## config.mk

```make
export PLATFORM = ihp-sg13g2
export DESIGN_NAME = cpu_div_seq
export DESIGN_NICKNAME = d
export VERILOG_FILES = /design/src/rtl/cpu_div_seq_pkg.sv /design/src/rtl/cpu_div_step.sv /design/src/rtl/cpu_div_seq.sv
export SDC_FILE = /design/constraint.sdc
export NUM_CORES = 1
export LEC_CHECK = 0
export BUFFER_PORTS_ARGS = -buffer_cell sg13g2_buf_4
export CAP_MARGIN = 20
export CORE_ASPECT_RATIO = 0.7
export CORE_UTILIZATION = 25
export DETAILED_ROUTE_END_ITERATION = 16
export PLACE_DENSITY_LB_ADDON = 0.15
export SLEW_MARGIN = 20
export SYNTH_ARGS = -nofsm -noshare
export SYNTH_HDL_FRONTEND = slang
export SYNTH_SLANG_ARGS = --single-unit
```

## constraint.sdc

```tcl
create_clock -name clk -period 5.5 [get_ports clk]
set_input_delay 0 -clock clk [delete_from_list [all_inputs] [get_ports clk]]
set_output_delay 0 -clock clk [all_outputs]
set_load 0.005 [all_outputs]
```

## src/rtl/cpu_div_seq_pkg.sv

```systemverilog
// Shared definitions for the sequential RV32M divider.
//   DIV_OP_*    : 2-bit op encodings ([1]=remainder, [0]=unsigned)
//   div_state_e : sequencer state encodings
//   op_is_rem / op_is_unsigned : op field decode helpers
package cpu_div_seq_pkg;

  localparam logic [1:0] DIV_OP_DIV  = 2'b00;
  localparam logic [1:0] DIV_OP_DIVU = 2'b01;
  localparam logic [1:0] DIV_OP_REM  = 2'b10;
  localparam logic [1:0] DIV_OP_REMU = 2'b11;

  typedef enum logic [2:0] {
    DIV_S_IDLE    = 3'd0,
    DIV_S_CALC    = 3'd1,
    DIV_S_FIX     = 3'd2,
    DIV_S_SPECIAL = 3'd3,
    DIV_S_DONE    = 3'd4
  } div_state_e;

  function automatic logic op_is_rem(input logic [1:0] op);
    return op[1];
  endfunction

  function automatic logic op_is_unsigned(input logic [1:0] op);
    return op[0];
  endfunction

endpackage

```

## src/rtl/cpu_div_step.sv

```systemverilog
// One restoring radix-2 division step (purely combinational).
//   rem          in  XLEN+1  partial remainder before the step
//   dividend_msb in  1       next dividend bit shifted into the remainder
//   divisor      in  XLEN    divisor magnitude
//   rem_next     out XLEN+1  partial remainder after the step
//   q_bit        out 1       quotient bit produced by this step
module cpu_div_step
  import cpu_div_seq_pkg::*;
#(
  parameter int XLEN = 32
) (
  input  logic [XLEN:0]   rem,
  input  logic            dividend_msb,
  input  logic [XLEN-1:0] divisor,
  output logic [XLEN:0]   rem_next,
  output logic            q_bit
);

  logic [XLEN:0] shifted_s;
  logic [XLEN:0] diff_s;
  logic          ge_s;

  assign shifted_s = {rem[XLEN-1:0], dividend_msb};
  assign diff_s    = shifted_s - {1'b0, divisor};
  // A set top bit would mean the shifted value exceeds XLEN+1 bits, which is
  // always >= the divisor; folding it in keeps the compare exact.
  assign ge_s      = rem[XLEN] | (shifted_s >= {1'b0, divisor});

  // Restore-or-subtract selection.
  always_comb begin
    rem_next = shifted_s;
    q_bit    = 1'b0;
    if (ge_s) begin
      rem_next = diff_s;
      q_bit    = 1'b1;
    end else begin
      rem_next = shifted_s;
      q_bit    = 1'b0;
    end
  end

endmodule

```

## src/rtl/cpu_div_seq.sv

```systemverilog
// Multi-cycle RV32M divide/remainder sequencer (DIV, DIVU, REM, REMU).
// Restoring radix-2, one quotient bit per clock; valid/ready on both sides.
//   clk, rst (async, active-high), flush (sync abort)
//   in_valid/in_ready, in_op, in_a (dividend), in_b (divisor)
//   out_valid/out_ready, out_result (quotient or remainder)
//   busy : sequencer not idle
module cpu_div_seq
  import cpu_div_seq_pkg::*;
#(
  parameter int XLEN = 32
) (
  input  logic            clk,
  input  logic            rst,
  input  logic            flush,
  input  logic            in_valid,
  output logic            in_ready,
  input  logic [1:0]      in_op,
  input  logic [XLEN-1:0] in_a,
  input  logic [XLEN-1:0] in_b,
  output logic            out_valid,
  input  logic            out_ready,
  output logic [XLEN-1:0] out_result,
  output logic            busy
);

  localparam int              CW         = $clog2(XLEN) + 1;
  localparam logic [CW-1:0]   LAST_COUNT = CW'(XLEN - 1);
  localparam logic [CW-1:0]   COUNT_ONE  = {{(CW-1){1'b0}}, 1'b1};
  localparam logic [XLEN-1:0] ZERO       = {XLEN{1'b0}};
  localparam logic [XLEN-1:0] ONES       = {XLEN{1'b1}};
  localparam logic [XLEN-1:0] MIN_NEG    = {1'b1, {(XLEN-1){1'b0}}};

  // Two's complement negation when neg is set, modulo 2^XLEN.
  function automatic logic [XLEN-1:0] neg_if(input logic [XLEN-1:0] v, input logic neg);
    return neg ? (~v + {{(XLEN-1){1'b0}}, 1'b1}) : v;
  endfunction

  div_state_e      state_r, state_s;
  logic [CW-1:0]   count_r;
  logic [XLEN:0]   rem_r;
  logic [XLEN-1:0] dvd_r;      // dividend shifts out, quotient shifts in
  logic [XLEN-1:0] dvs_r;
  logic [1:0]      op_r;
  logic            a_neg_r, b_neg_r, div0_r;
  logic [XLEN-1:0] out_result_r;

  logic            accept_s, div0_s, ovf_s, a_neg_s, b_neg_s, signed_s;
  logic [XLEN:0]   rem_step_s;
  logic            q_bit_s;
  logic [XLEN-1:0] fix_result_s, special_result_s;

  assign in_ready   = (state_r == DIV_S_IDLE) && !flush;
  assign accept_s   = in_valid && in_ready;
  assign out_valid  = (state_r == DIV_S_DONE);
  assign busy       = (state_r != DIV_S_IDLE);
  assign out_result = out_result_r;

  assign signed_s = !op_is_unsigned(in_op);
  assign a_neg_s  = signed_s && in_a[XLEN-1];
  assign b_neg_s  = signed_s && in_b[XLEN-1];
  assign div0_s   = (in_b == ZERO);
  assign ovf_s    = signed_s && (in_a == MIN_NEG) && (in_b == ONES);

  cpu_div_step #(.XLEN(XLEN)) u_step (
    .rem          (rem_r),
    .dividend_msb (dvd_r[XLEN-1]),
    .divisor      (dvs_r),
    .rem_next     (rem_step_s),
    .q_bit        (q_bit_s)
  );

  // Sign fix-up of the magnitude result and special-case result selection.
  always_comb begin
    fix_result_s     = ZERO;
    special_result_s = ZERO;
    if (op_is_rem(op_r)) begin
      fix_result_s = neg_if(rem_r[XLEN-1:0], !op_is_unsigned(op_r) && a_neg_r);
    end else begin
      fix_result_s = neg_if(dvd_r, !op_is_unsigned(op_r) && (a_neg_r ^ b_neg_r));
    end
    // dvd_r holds the raw dividend for special cases.
    if (div0_r) begin
      special_result_s = op_is_rem(op_r) ? dvd_r : ONES;
    end else begin
      special_result_s = op_is_rem(op_r) ? ZERO : dvd_r;
    end
  end

  // Next-state logic; flush returns to IDLE from any state.
  always_comb begin
    state_s = state_r;
    if (flush) begin
      state_s = DIV_S_IDLE;
    end else begin
      case (state_r)
        DIV_S_IDLE: begin
          if (accept_s) begin
            state_s = (div0_s || ovf_s) ? DIV_S_SPECIAL : DIV_S_CALC;
          end else begin
            state_s = DIV_S_IDLE;
          end
        end
        DIV_S_CALC: begin
          if (count_r == LAST_COUNT) begin
            state_s = DIV_S_FIX;
          end else begin
            state_s = DIV_S_CALC;
          end
        end
        DIV_S_FIX:     state_s = DIV_S_DONE;
        DIV_S_SPECIAL: state_s = DIV_S_DONE;
        DIV_S_DONE: begin
          if (out_ready) begin
            state_s = DIV_S_IDLE;
          end else begin
            state_s = DIV_S_DONE;
          end
        end
        default: state_s = DIV_S_IDLE;
      endcase
    end
  end

  // State register.
  always_ff @(posedge clk or posedge rst) begin
    if (rst) begin
      state_r <= DIV_S_IDLE;
    end else begin
      state_r <= state_s;
    end
  end

  // Operand latch, iteration datapath and result register.
  always_ff @(posedge clk or posedge rst) begin
    if (rst) begin
      count_r      <= {CW{1'b0}};
      rem_r        <= {(XLEN+1){1'b0}};
      dvd_r        <= ZERO;
      dvs_r        <= ZERO;
      op_r         <= 2'b00;
      a_neg_r      <= 1'b0;
      b_neg_r      <= 1'b0;
      div0_r       <= 1'b0;
      out_result_r <= ZERO;
    end else begin
      case (state_r)
        DIV_S_IDLE: begin
          if (accept_s) begin
            op_r    <= in_op;
            a_neg_r <= a_neg_s;
            b_neg_r <= b_neg_s;
            div0_r  <= div0_s;
            rem_r   <= {(XLEN+1){1'b0}};
            count_r <= {CW{1'b0}};
            if (div0_s || ovf_s) begin
              dvd_r <= in_a;
              dvs_r <= in_b;
            end else begin
              dvd_r <= neg_if(in_a, a_neg_s);
              dvs_r <= neg_if(in_b, b_neg_s);
            end
          end
        end
        DIV_S_CALC: begin
          rem_r   <= rem_step_s;
          dvd_r   <= {dvd_r[XLEN-2:0], q_bit_s};
          count_r <= count_r + COUNT_ONE;
        end
        DIV_S_FIX: begin
          if (!flush) begin
            out_result_r <= fix_result_s;
          end
        end
        DIV_S_SPECIAL: begin
          if (!flush) begin
            out_result_r <= special_result_s;
          end
        end
        DIV_S_DONE: begin
          out_result_r <= out_result_r;
        end
        default: begin
          count_r <= {CW{1'b0}};
        end
      endcase
    end
  end

endmodule

```

Word level (Yosys, flattened, before mapping):

Index checks and enable logic that the tools add are counted.

* bits in registers: 143
* input bits: 71
* logic and storage cells: 84

* $add $sub $neg: 6
* $lt $le $gt $ge: 1
* eq/ne operators: 10
* multiplexer cells: 27
* bitwise operators: 7
* reduce and logical (&&, ||, !) cells: 23

Operators by type and width (number)
* $mux 32: 13
* $add 32x1->32 const B: 4
* $not 32->32: 4
* $pmux 32 s2: 2
* $mux 33: 2
* $pmux 33 s2: 1
* $eq 32x32->1 const B: 2
* $ge 33x32->1: 1
* $sub 33x32->33: 1
* $logic_not 32->1: 1
* $pmux 6 s3: 1
* $pmux 3 s4: 1
* $logic_and 1x1->1: 8
* $add 6x1->6 const B: 1
* $eq 3x2->1 const B: 2
* $eq 6x5->1 const B: 1
* $mux 2: 3
* $mux 3: 2
* $mux 6: 1
* $ne 2x2->1 const B: 3
* $reduce_and 2->1: 3
* $reduce_bool 2->1: 2
* $eq 3x1->1 const B: 1
* $eq 3x3->1 const B: 1
* other kinds (11): 13

Depth between registers and ports, before layout:

Gate-level depths: netlist of run 1.

* depth in word-level cells: 8
* gate-level depth with buffers: 17
* gate-level depth less buffers: 11

Modules after synthesis:

Synthesis of run 1 repeated with hierarchy kept, for this count alone.

* cells, all modules: 1679
* area total of the unflattened synthesis: 22269.5 um^2

By module, submodules not included
* cpu_div_seq: instances 1, cells each 1293, area an instance 18281.6 um^2
* cpu_div_step: instances 1, cells each 386, area an instance 3987.9 um^2

Least setup slack after synthesis of run 1:

OpenSTA, ideal clock, no wires.

* kind: register to register
* start point: reg dvd_r[0]
* end point: reg out_result_r[30] (netlist: out_result[30])
* library setup time: 0.119 ns
* arrival time: 2.121 ns
* data required time: 5.381 ns
* path slack: 3.261 ns
* cell stages (with the launch flop): 16
* buffers on the path: 4
* period minus slack after synthesis: 2.239 ns
* cell sequence: dfrbpq_1 > buf_8 > or4_1 > buf_4 > nor4_2 > nand3b_1 > buf_4 > or3_2 > or4_1 > buf_4 > nor4_2 > nand3_1 > o21ai_1 > xor2_1 > a221oi_1 > mux2_1

* word-level cells in the longest chain between the ends: 6

Ends and longest elaborated chain
* start: declaration: RTL line cpu_div_seq.sv:41 `logic [XLEN-1:0] dvd_r;`
* start signal: assignment: RTL line cpu_div_seq.sv:156 `dvd_r <= in_a;`
* start signal: assignment: RTL line cpu_div_seq.sv:159 `dvd_r <= neg_if(in_a, a_neg_s);`
* start signal: assignment: RTL line cpu_div_seq.sv:166 `dvd_r <= {dvd_r[XLEN-2:0], q_bit_s};`
* $not 32->32: RTL line cpu_div_seq.sv:35 `return neg ? (~v + {{(XLEN-1){1'b0}}, 1'b1}) : v;`
* $add 32x1->32: RTL line cpu_div_seq.sv:35
* $mux 32: RTL line cpu_div_seq.sv:35
* $mux 32: RTL line cpu_div_seq.sv:76 `if (op_is_rem(op_r)) begin`
* $mux 32: RTL line cpu_div_seq.sv:170 `if (!flush) begin`
* $pmux 32 s2: RTL line cpu_div_seq.sv:146 `case (state_r)`
* end signal: assignment: RTL line cpu_div_seq.sv:171 `out_result_r <= fix_result_s;`
* end signal: assignment: RTL line cpu_div_seq.sv:176 `out_result_r <= special_result_s;`
* end signal: assignment: RTL line cpu_div_seq.sv:180 `out_result_r <= out_result_r;`
* end: declaration: RTL line cpu_div_seq.sv:45 `logic [XLEN-1:0] out_result_r;`

Every way passes these cells. The select of a mux whose other input is x is not followed.
A chain may end at the register's enable or synchronous reset.

Final worst setup path of run 1:

* start point: in in_a[0]
* end point: reg dvd_r[3]

* word-level cells in the longest chain between the ends: 7
* elaborated cells on any way between the ends: 10

Ends and longest elaborated chain
* start: declaration: RTL line cpu_div_seq.sv:18 `input logic [XLEN-1:0] in_a,`
* parallel branches: the longest is 4 deep, another holds $add 32x1->32
* $mux 32 *: RTL line cpu_div_seq.sv:155 `if (div0_s || ovf_s) begin`
* $mux 32 *: RTL line cpu_div_seq.sv:148 `if (accept_s) begin`
* $pmux 32 s2 *: RTL line cpu_div_seq.sv:146

Mark *: on every way between the ends. The select of a mux whose other input is x is not followed.

==> results of run 1 <==
==> timing repair <==
action / CTS / global route
hold endpoints to repair: 55 / 0
gates resized for setup: 0 / 0
hold buffers: 56 / 0
==> state kept, by name (all words and copies together) (netlist names) <==
register and cells:
rem_r 33, dvd_r 32, dvs_r 32, out_result 32, count_r 6, state_r 3, op_r 2, a_neg_r 1
b_neg_r 1, div0_r 1
==> cells by family after synthesis <==
logic type	Yosys count	share of synthesized area
buf+inv	232	0.0846
mux	18	0.0162
compound gates	440	0.217
flops	143	0.348
simple gates	503	0.226
xor+xnor	150	0.108
==> routing by layer <==
layer / part of all wire / track usage / vias to the layer above
Metal1: - / - / 5614
Metal2: 0.50 / 0.145 / 4799
Metal3: 0.49 / 0.124 / 94
Metal4: 0.012 / 0 / 5
Metal5: 0.00031 / 0 / -
==> placed cells by master, fill, tap and decap left out, drive strengths merged, types with 39 or more instances in the layout <==
| cell | synthesis | layout |
|---|---|---|
| a22oi | 60 | 60 |
| dlygate4sd3 | 0 | 56 |
| dfrbpq | 143 | 143 |
| nor3 | 39 | 39 |
| nand2 | 111 | 111 |
| inv | 82 | 97 |
| nand2b | 54 | 54 |
| xnor2 | 107 | 107 |
| xor2 | 43 | 43 |
| a21oi | 102 | 102 |
| nor2 | 103 | 103 |
| buf | 150 | 275 |
| o21ai | 218 | 218 |
==> cell type report <==
type,instances,area (um^2)
multi-input combinational,1111,11400
clock inverter,15,81.6
sequential,143,7010
clock buffer,49,2220
inverter,82,446
fill,5397,54900
timing repair buffer,282,3320
==> worst max-delay path: stages <==
cell and delay, ns:
dlygate4sd3_1 0.36, buf_4 0.09, nor3_2 0.17, and4_1 0.24, nand3b_1 0.17, nor4_2 0.26
and3_1 0.28, and4_1 0.33, or4_1 0.26, buf_1 0.21, buf_1 0.20, nor3_1 0.06
a21o_1 0.11, a21oi_1 0.06, dlygate4sd3_1 0.37, o21ai_1 0.05
==> worst paths after layout <==
| path | from | to | cells after the start |
|---|---|---|---|
| max | in_a[0] | dvd_r[3] | 16 |
| min | in_b[29] | dvs_r[29] | 4 |
| max reg2reg | dvd_r[31] | rem_r[1] | 14 |
| min reg2reg | out_result[9] | out_result[9] | 2 |
| max in group asynchronous | rst | dvs_r[12] | 8 |
| min in group asynchronous | rst | out_result[25] | 3 |
==> report_power, final <==
group | switching (uW) | total, uW | internal [uW]
clock | 474 | 1770 | 1300
sequential | 229 | 1950 | 1720
combinational | 807 | 1410 | 603
==> metrics by stage <==
step | std cells | hold WS (ns) | utilization | power, uW
detailed placement | 1562 | 0.150 | 0.268 | 3340
CTS | 1682 | 0.00203 | 0.308 | 5160
finish | 1682 | 0.0216 | 0.308 | 5130
floorplan | 1486 | 0.0383 | - | 3020
global placement | 1562 | 0.150 | 0.268 | 3350
global route | 1682 | 0.0111 | 0.308 | 5410
==> impl_metrics.csv, run 1 <==
group,metric,value,unit
clocking,cts_tree,"done",
outcome,status,"complete, but fails checks",
clocking,clk_latency,0.29,ns
clocking,cts_sinks,143,
sta,setup_violations,0,
detailed_routing,drt_pass1_iterations,4,
detailed_routing,route.detailed.vias_per_inst,6.25,
detailed_routing,wl_per_cell,31.0,um
final_layout,drive_above_1_share,0.0981,
logic_synthesis,avgSynthCellArea,13.5,um^2
clocking,post-cts-setup-buffers,0,
detailed_routing,wl_metal3,25700,um
clocking,clockBufferDepth,3,
detailed_routing,routed_wl,52200,um
setup_path,critPathCaptureType,"flop",
setup_path,ff2ff_setup_slack,2.48,ns
logic_synthesis,yosysSeqAreaShare,0.348,
clocking,clk_pin_slew,0.02,ns
floorplanning,core_area,79400,um^2
place,pre_cts_ws,2.47,ns
place,place_hpwl,42100,um
logic_synthesis,ys.flop_type,"dfrbpq_1",
global_routing,gr-total-overflow,0,
worst_hold_path,hold_path_class,"in2reg",
sta,fin_crit_sh,0.557,
clocking,clock-root-buffer,"buf_16",
global_routing,first_global_vias,11100,
logic_synthesis,synth_most_common_cell,"o21ai_1",
global_routing,grt.total_usage,0.0668,
logic_synthesis,syn-num-nets,1557,
detailed_routing,drc,0,
clocking,numCtsBuffers,49,
floorplanning,die_x,374,um
logic_synthesis,ys_top_cells_by_area,"dfrbpq_1 (35%), o21ai_1 (9.8%), xnor2_1 (7.7%)",
power_and_ir_drop,p_leak,3.57,uW
final_layout,area_delta_synth_final,21.7,%
sta,slew_viol_final,0,
floorplanning,initial_core_util,0.253,
setup_path,cp-start-kind,"primary input",
logic_synthesis,yosys-top-cells-count,"o21ai_1 (218), dfrbpq_1 (143), buf_1 (123)",
global_routing,antenna_found_initial,0,
place,gp_congestion,0.472,
floorplanning,fp.dieH,272,um
run,drv_cap,0,
detailed_routing,wl_metal2,25900,um
detailed_routing,ant_nets,0,
floorplanning,tap-cell-count,0,
setup_path,critPathKind,"in2reg",
floorplanning,die-area,102000,um^2
sta,setup_tns,0,ns
floorplanning,num_rows,62,
logic_synthesis,yosysTopAreaCellShare,0.348,
sta,rsz0062_at_grt,"no",
setup_path,worstPathRequired,5.67,ns
global_routing,grt_pass1_wl,79300,um
place,portBuffers,105,
logic_synthesis,syn-instance-count,1486,
logic_synthesis,synth_area_leader_cell,"dfrbpq_1",
sta,tightest_slew,0.465,ns
logic_synthesis,synth_area,20100,um^2
sta,fin_worst_skew,0.00583,ns
sta,fin_crit,3.06,ns
logic_synthesis,ys_warn_count,1,
setup_path,path_max_fanout,8,
detailed_routing,dr_wl_metal4,629,um
logic_synthesis,synth_seq_cells,143,
logic_synthesis,yosysUniqueCellTypes,34,
final_layout,final_nets,1740,
sta,hold_violations,0,
place,place_area,21300,um^2
final_layout,final_area,24500,um^2
power_and_ir_drop,powerDensity,210,nW/um^2
setup_path,arrival,3.23,ns
detailed_routing,via_count,10500,
outcome,violations,"fanout limit",
global_routing,grt_start_max_net_pins,17,
clocking,htree_levels,5,
detailed_routing,drt_iter0_drc,412,
final_layout,diodes,0,
power_and_ir_drop,ir_drop,2.21,mV
sta,clock.fmax,0.326,GHz
sta,slew_headroom,0.815,
sta,fanout_violations,1,
sta,layout_setup_ws,2.44,ns
floorplanning,ios,106,
Note: power is estimated with default switching activity, not from simulation.
==> run 2: changes to the inputs <==
Clock period 5.5 ns to 3.02 ns, I/O delays scaled along.
==> run 2 against run 1 <==
Compared with the run above:
- the run still ends with fanout limit unresolved
- sequential cell count stayed put
- worst hold slack got worse by 0.0027 ns
- combinational power is 84% higher
- largest cell class unchanged
- critical path type unchanged
==> impl_metrics.csv, run 2 (synthesis gave the netlist of run 1 again) <==
group,metric,value,unit
outcome,status,"complete, but fails checks",
outcome,violations,"fanout limit",
floorplanning,tap-cell-count,0,
global_routing,first_global_vias,11200,
detailed_routing,wl_per_cell,30.8,um
floorplanning,core_area,79400,um^2
sta,fanout_violations,1,
worst_hold_path,hold_path_class,"in2reg",
power_and_ir_drop,p_leak,3.56,uW
floorplanning,initial_core_util,0.253,
sta,fin_crit_sh,0.904,
detailed_routing,drt_pass1_iterations,4,
global_routing,grt.total_usage,0.0674,
global_routing,grt_pass1_wl,79500,um
global_routing,gr-total-overflow,0,
setup_path,reg2reg_depth,11,
final_layout,diodes,0,
sta,slew_headroom,0.786,
sta,setup_tns,0,ns
sta,fin_worst_skew,0.0104,ns
place,place_hpwl,42600,um
sta,fin_crit,2.73,ns
clocking,numCtsBuffers,49,
detailed_routing,ant_nets,0,
setup_path,max_stage_delay,0.39,ns
sta,slew_viol_final,0,
setup_path,worstPathRequired,3.19,ns
setup_path,ff2ff_setup_slack,0.41,ns
detailed_routing,route.detailed.vias_per_inst,6.23,
setup_path,critPathCaptureType,"flop",
place,portBuffers,105,
sta,tightest_slew,0.536,ns
final_layout,final_nets,1761,
final_layout,regMostFlops,"rem_r",
setup_path,worst-path-buf-inv,5,
clocking,clock-root-buffer,"buf_16",
final_layout,largest_reg_flops,33,
sta,layout_setup_ws,0.290,ns
floorplanning,die_x,374,um
setup_path,slowest_stage,"dlygate4sd3_1",
final_layout,layout_common_cells,"o21ai_1 (218), dfrbpq_1 (143), buf_1 (129)",
floorplanning,num_rows,62,
final_layout,area_delta_synth_final,22.8,%
sta,clock.fmax,0.366,GHz
clocking,cts_sinks,143,
setup_path,critPathTopFamily,"simple AND/OR/NAND/NOR gates",
place,pre_cts_ws,0.497,ns
setup_path,path_depth,16,
setup_path,critPathKind,"in2reg",
detailed_routing,routed_wl,52500,um
sta,hold_violations,0,
global_routing,antenna_found_initial,0,
setup_path,crit_start,"in_b[0]",
clocking,clk_pin_slew,0.02,ns
setup_path,cp-start-kind,"primary input",
place,gp_congestion,0.473,
detailed_routing,drt_iter0_drc,377,
setup_path,path_max_fanout,6,
clocking,clockBufferDepth,3,
final_layout,layout_commonest_cell,"o21ai_1",
clocking,htree_levels,5,
worst_hold_path,worstHoldStart,"in_b[12]",
global_routing,grt_start_max_net_pins,17,
setup_path,arrival,2.90,ns
run,drv_cap,0,
detailed_routing,via_count,10600,
floorplanning,die-area,102000,um^2
sta,setup_violations,0,
floorplanning,ios,106,
setup_path,crit_chain,"dlygate4sd3_1 -> buf_4 -> or4_1 -> nor4_2 -> nand4_1 -> buf_4 -> nor4_2 -> and4_1 -> and3_1 -> nand2b_1 -> nor2_1 -> buf_1 -> o21ai_1 -> xor2_1 -> dlygate4sd3_1 -> o21ai_1",
final_layout,drive_above_1_share,0.102,
clocking,cts_tree,"done",
sta,rsz0062_at_grt,"no",
clocking,clk_latency,0.30,ns
setup_path,r2r-start,"dvd_r[1]",
power_and_ir_drop,ir_drop,49.9,mV
detailed_routing,drc,0,
power_and_ir_drop,powerDensity,380,nW/um^2
worst_hold_path,whs_path_depth,4,
floorplanning,fp.dieH,272,um
## run 2: cell count changes in the layout (fill, tap and decap cells not counted)
cell,change
or4_2,+1
or4_1,-1
buf_4,+2
buf_2,+5
dlygate4sd3_1,+6
buf_1,+8
## run 2: worst register-to-register path, stage by stage (launching register included)
cell	delay [ns]
dfrbpq_1	0.22
or4_1	0.30
nor4_2	0.18
nand3b_1	0.24
or3_2	0.27
or4_1	0.31
nor4_2	0.24
nand3_1	0.21
o21ai_1	0.15
xor2_1	0.09
a221oi_1	0.17
mux2_1	0.12
## run 2: through the flow
step	power [uW]	hold slack, ns	utilization	instance area, um^2	std cells
after detailed placement	6120	0.151	0.269	21400	1576
after global routing	9890	0.0159	0.311	24700	1703
after global placement	6120	0.148	0.269	21400	1576
final	9400	0.0189	0.311	24700	1703
after floorplan	5490	0.0383	-	20100	1486
after CTS	9440	0.000159	0.311	24700	1702
## run 2: timing repair
item | in CTS | in global routing
gates resized for setup | 0 | 2
hold buffers | 62 | 0
setup buffers | 0 | 1
setup endpoints to repair | 0 | 5
endpoints found under the hold margin | 57 | 0
## run 2: final timing paths
check / to
worst max-delay path: dvd_r[17]
worst min-delay path: dvs_r[12]
worst max register to register: out_result[30]
worst min register to register: out_result[7]
max in group asynchronous: dvs_r[11]
min in group asynchronous: out_result[30]
## run 2: area by class of cell
class,instances,area [um^2]
Sequential cell,143,7010
Clock buffer,49,2220
Inverter,82,446
Timing Repair Buffer,303,3550
Multi-Input combinational cell,1111,11400
Clock inverter,15,81.6
Fill cell,5382,54700
## run 2: metal layers
metal,up-vias,global-route usage,routed length (um)
Metal2,4867,0.147,25900
Metal5,-,0,20
Metal4,2,0.000374,565
Metal3,98,0.124,26000
Metal1,5647,-,-
## run 2: where the power goes
part | internal [uW] | switching [uW]
Combinational | 1120 | 1470
Sequential | 3130 | 432
Clock | 2360 | 878
==> run 3: changes to the inputs <==
Settings changed: CORE_UTILIZATION 25 to 45, PLACE_DENSITY from default to 0.6, PLACE_DENSITY_LB_ADDON 0.15 to default, SLEW_MARGIN 20 to default.
==> run 3 against run 2 <==
Compared with the run above:
- clock skew down 0.0029 ns
- core utilization grew 24 points
- the run still ends with fanout limit unresolved
- critical endpoint is now dvd_r[27]
- via count increased by 4.8%
- die area decreased by 40%
- design area shrank 1.9%
- non-clock buffer count up 13
- sequential cell count stayed put
- highest routed layer unchanged
==> impl_metrics.csv, run 3 (synthesis gave the netlist of run 1 again) <==
group,metric,value,unit
clocking,post_cts_resized,0,
sta,fin_hold_ws,0.0288,ns
setup_path,crit_chain,"dlygate4sd3_1 -> buf_4 -> or4_1 -> nor4_2 -> nand4_1 -> nor4_2 -> and4_1 -> and3_1 -> nand2b_1 -> nor2_1 -> buf_1 -> nand2_1 -> xor2_1 -> dlygate4sd3_1 -> o21ai_1",
outcome,status,"complete, but fails checks",
power_and_ir_drop,p_leak,1.38,uW
detailed_routing,wl_per_cell,29.0,um
power_and_ir_drop,combPwrFrac,0.313,
sta,layout_setup_ws,0.255,ns
final_layout,layout_commonest_cell,"o21ai_1",
setup_path,path_max_fanout,6,
final_layout,largest_reg_flops,33,
sta,setup_tns,0,ns
setup_path,critPathCaptureType,"flop",
final_layout,final_nets,1774,
floorplanning,die_x,288,um
sta,tightest_slew,0.532,ns
sta,fin_worst_skew,0.00746,ns
final_layout,drive_above_1_share,0.0979,
clocking,htree_levels,5,
place,dp_cells,1571,
clocking,clk_pin_slew,0.03,ns
power_and_ir_drop,clockPowerShare,0.271,
global_routing,gr-total-overflow,0,
floorplanning,ios,106,
outcome,violations,"fanout limit",
setup_path,worstPathRequired,3.27,ns
worst_hold_path,hold_path_class,"in2reg",
floorplanning,initial_core_util,0.459,
global_routing,grt.total_usage,0.106,
clocking,clock-root-buffer,"buf_8",
clocking,numCtsBuffers,49,
detailed_routing,via_count,11100,
detailed_routing,drt_iter0_drc,582,
clocking,clk_latency,0.38,ns
setup_path,critPathTopFamily,"simple AND/OR/NAND/NOR gates",
sta,clock.fmax,0.362,GHz
setup_path,arrival,3.01,ns
detailed_routing,route.detailed.vias_per_inst,6.48,
clocking,cts_tree,"done",
power_and_ir_drop,power.internal,5850,uW
setup_path,max_stage_delay,0.38,ns
sta,fin_crit,2.76,ns
place,pre_cts_ws,0.469,ns
final_layout,diodes,0,
detailed_routing,drc,0,
detailed_routing,routed_wl,49800,um
worst_hold_path,whs_path_depth,5,
sta,slew_viol_final,0,
setup_path,slowest_stage,"dlygate4sd3_1",
final_layout,regMostFlops,"rem_r",
clocking,cts_sinks,143,
final_layout,nFillCells,2492,
place,gp_congestion,0.508,
floorplanning,fp.dieH,212,um
power_and_ir_drop,switchingPower,2690,uW
setup_path,worst-path-buf-inv,4,
floorplanning,tap-cell-count,0,
place,place_hpwl,39000,um
final_layout,layout_common_cells,"o21ai_1 (218), dfrbpq_1 (143), buf_1 (127)",
setup_path,reg2reg_depth,11,
floorplanning,num_rows,46,
final_layout,area_delta_synth_final,20.5,%
detailed_routing,ant_nets,0,
sta,slew_headroom,0.788,
clocking,hold_buffers,81,
global_routing,grt_start_max_net_pins,17,
run,drv_cap,0,
floorplanning,die-area,61000,um^2
sta,fanout_violations,1,
sta,rsz0062_at_grt,"no",
global_routing,first_global_vias,11200,
setup_path,critPathKind,"in2reg",
power_and_ir_drop,seqPwrFrac,0.416,
final_layout,stdcell_count,1716,
sta,hold_violations,0,
power_and_ir_drop,swShare,0.315,
setup_path,cp-start-kind,"primary input",
detailed_routing,drt_pass1_iterations,4,
power_and_ir_drop,powerDensity,352,nW/um^2
sta,fin_crit_sh,0.915,
global_routing,grt_pass1_wl,75800,um
sta,setup_violations,0,
floorplanning,core_area,43900,um^2
power_and_ir_drop,ir_drop,8.72,mV
clocking,post-cts-setup-buffers,0,
global_routing,antenna_found_initial,0,
clocking,clockBufferDepth,3,
place,portBuffers,105,
setup_path,path_depth,15,
## run 3: layout make-up
class	instances	area, um^2	share of cell area
clock buffer	49	1500	0.0620
multi-input combinational	1111	11400	0.471
inverter	82	446	0.0184
clock inverter	15	81.6	0.00337
timing repair buffer	316	3800	0.156
sequential	143	7010	0.289
## run 3: worst paths after layout
check / start / end / slack (ns)
hold / removal: in_b[9] / dvs_r[9] / 0.03
setup / recovery: in_b[1] / dvd_r[27] / 0.26
hold reg to reg: out_result[5] / out_result[5] / 0.29
setup reg to reg: dvd_r[1] / out_result[30] / 0.39
max in group asynchronous: rst / dvs_r[3] / 1.75
min in group asynchronous: rst / dvd_r[24] / 0.35
## run 3: power groups by stage
stage                     combinational (uW)  clock (uW)  sequential, uW
after floorplan                         2220           0            3270
after detailed placement                2550           0            3550
final                                   2680        2310            3550
after global routing                    2930        2420            3590
after global placement                  2520           0            3550
after CTS                               2640        2330            3540
## run 3: tightest hold or removal path: stages
cell and delay [ns]:
buf_4 0.07, inv_1 0.05, xnor2_1 0.07, nand2b_1 0.07, mux2_1 0.09
## run 3: layer usage
metal	routed length (um)	up-vias	global-route usage
Metal1	-	5678	-
Metal2	24000	5216	0.234
Metal3	24400	227	0.192
Metal4	1390	6	0.00175
Metal5	14	-	0
## run 3: stage by stage
stage          area (um^2)  utilization  power (uW)
3_5_place_dp         21300        0.486        6100
5_1_grt              24300        0.553        8950
6_report             24300        0.553        8540
2_1_floorplan        20100            -        5490
4_1_cts              24300        0.553        8500
3_3_place_gp         21300        0.486        6070
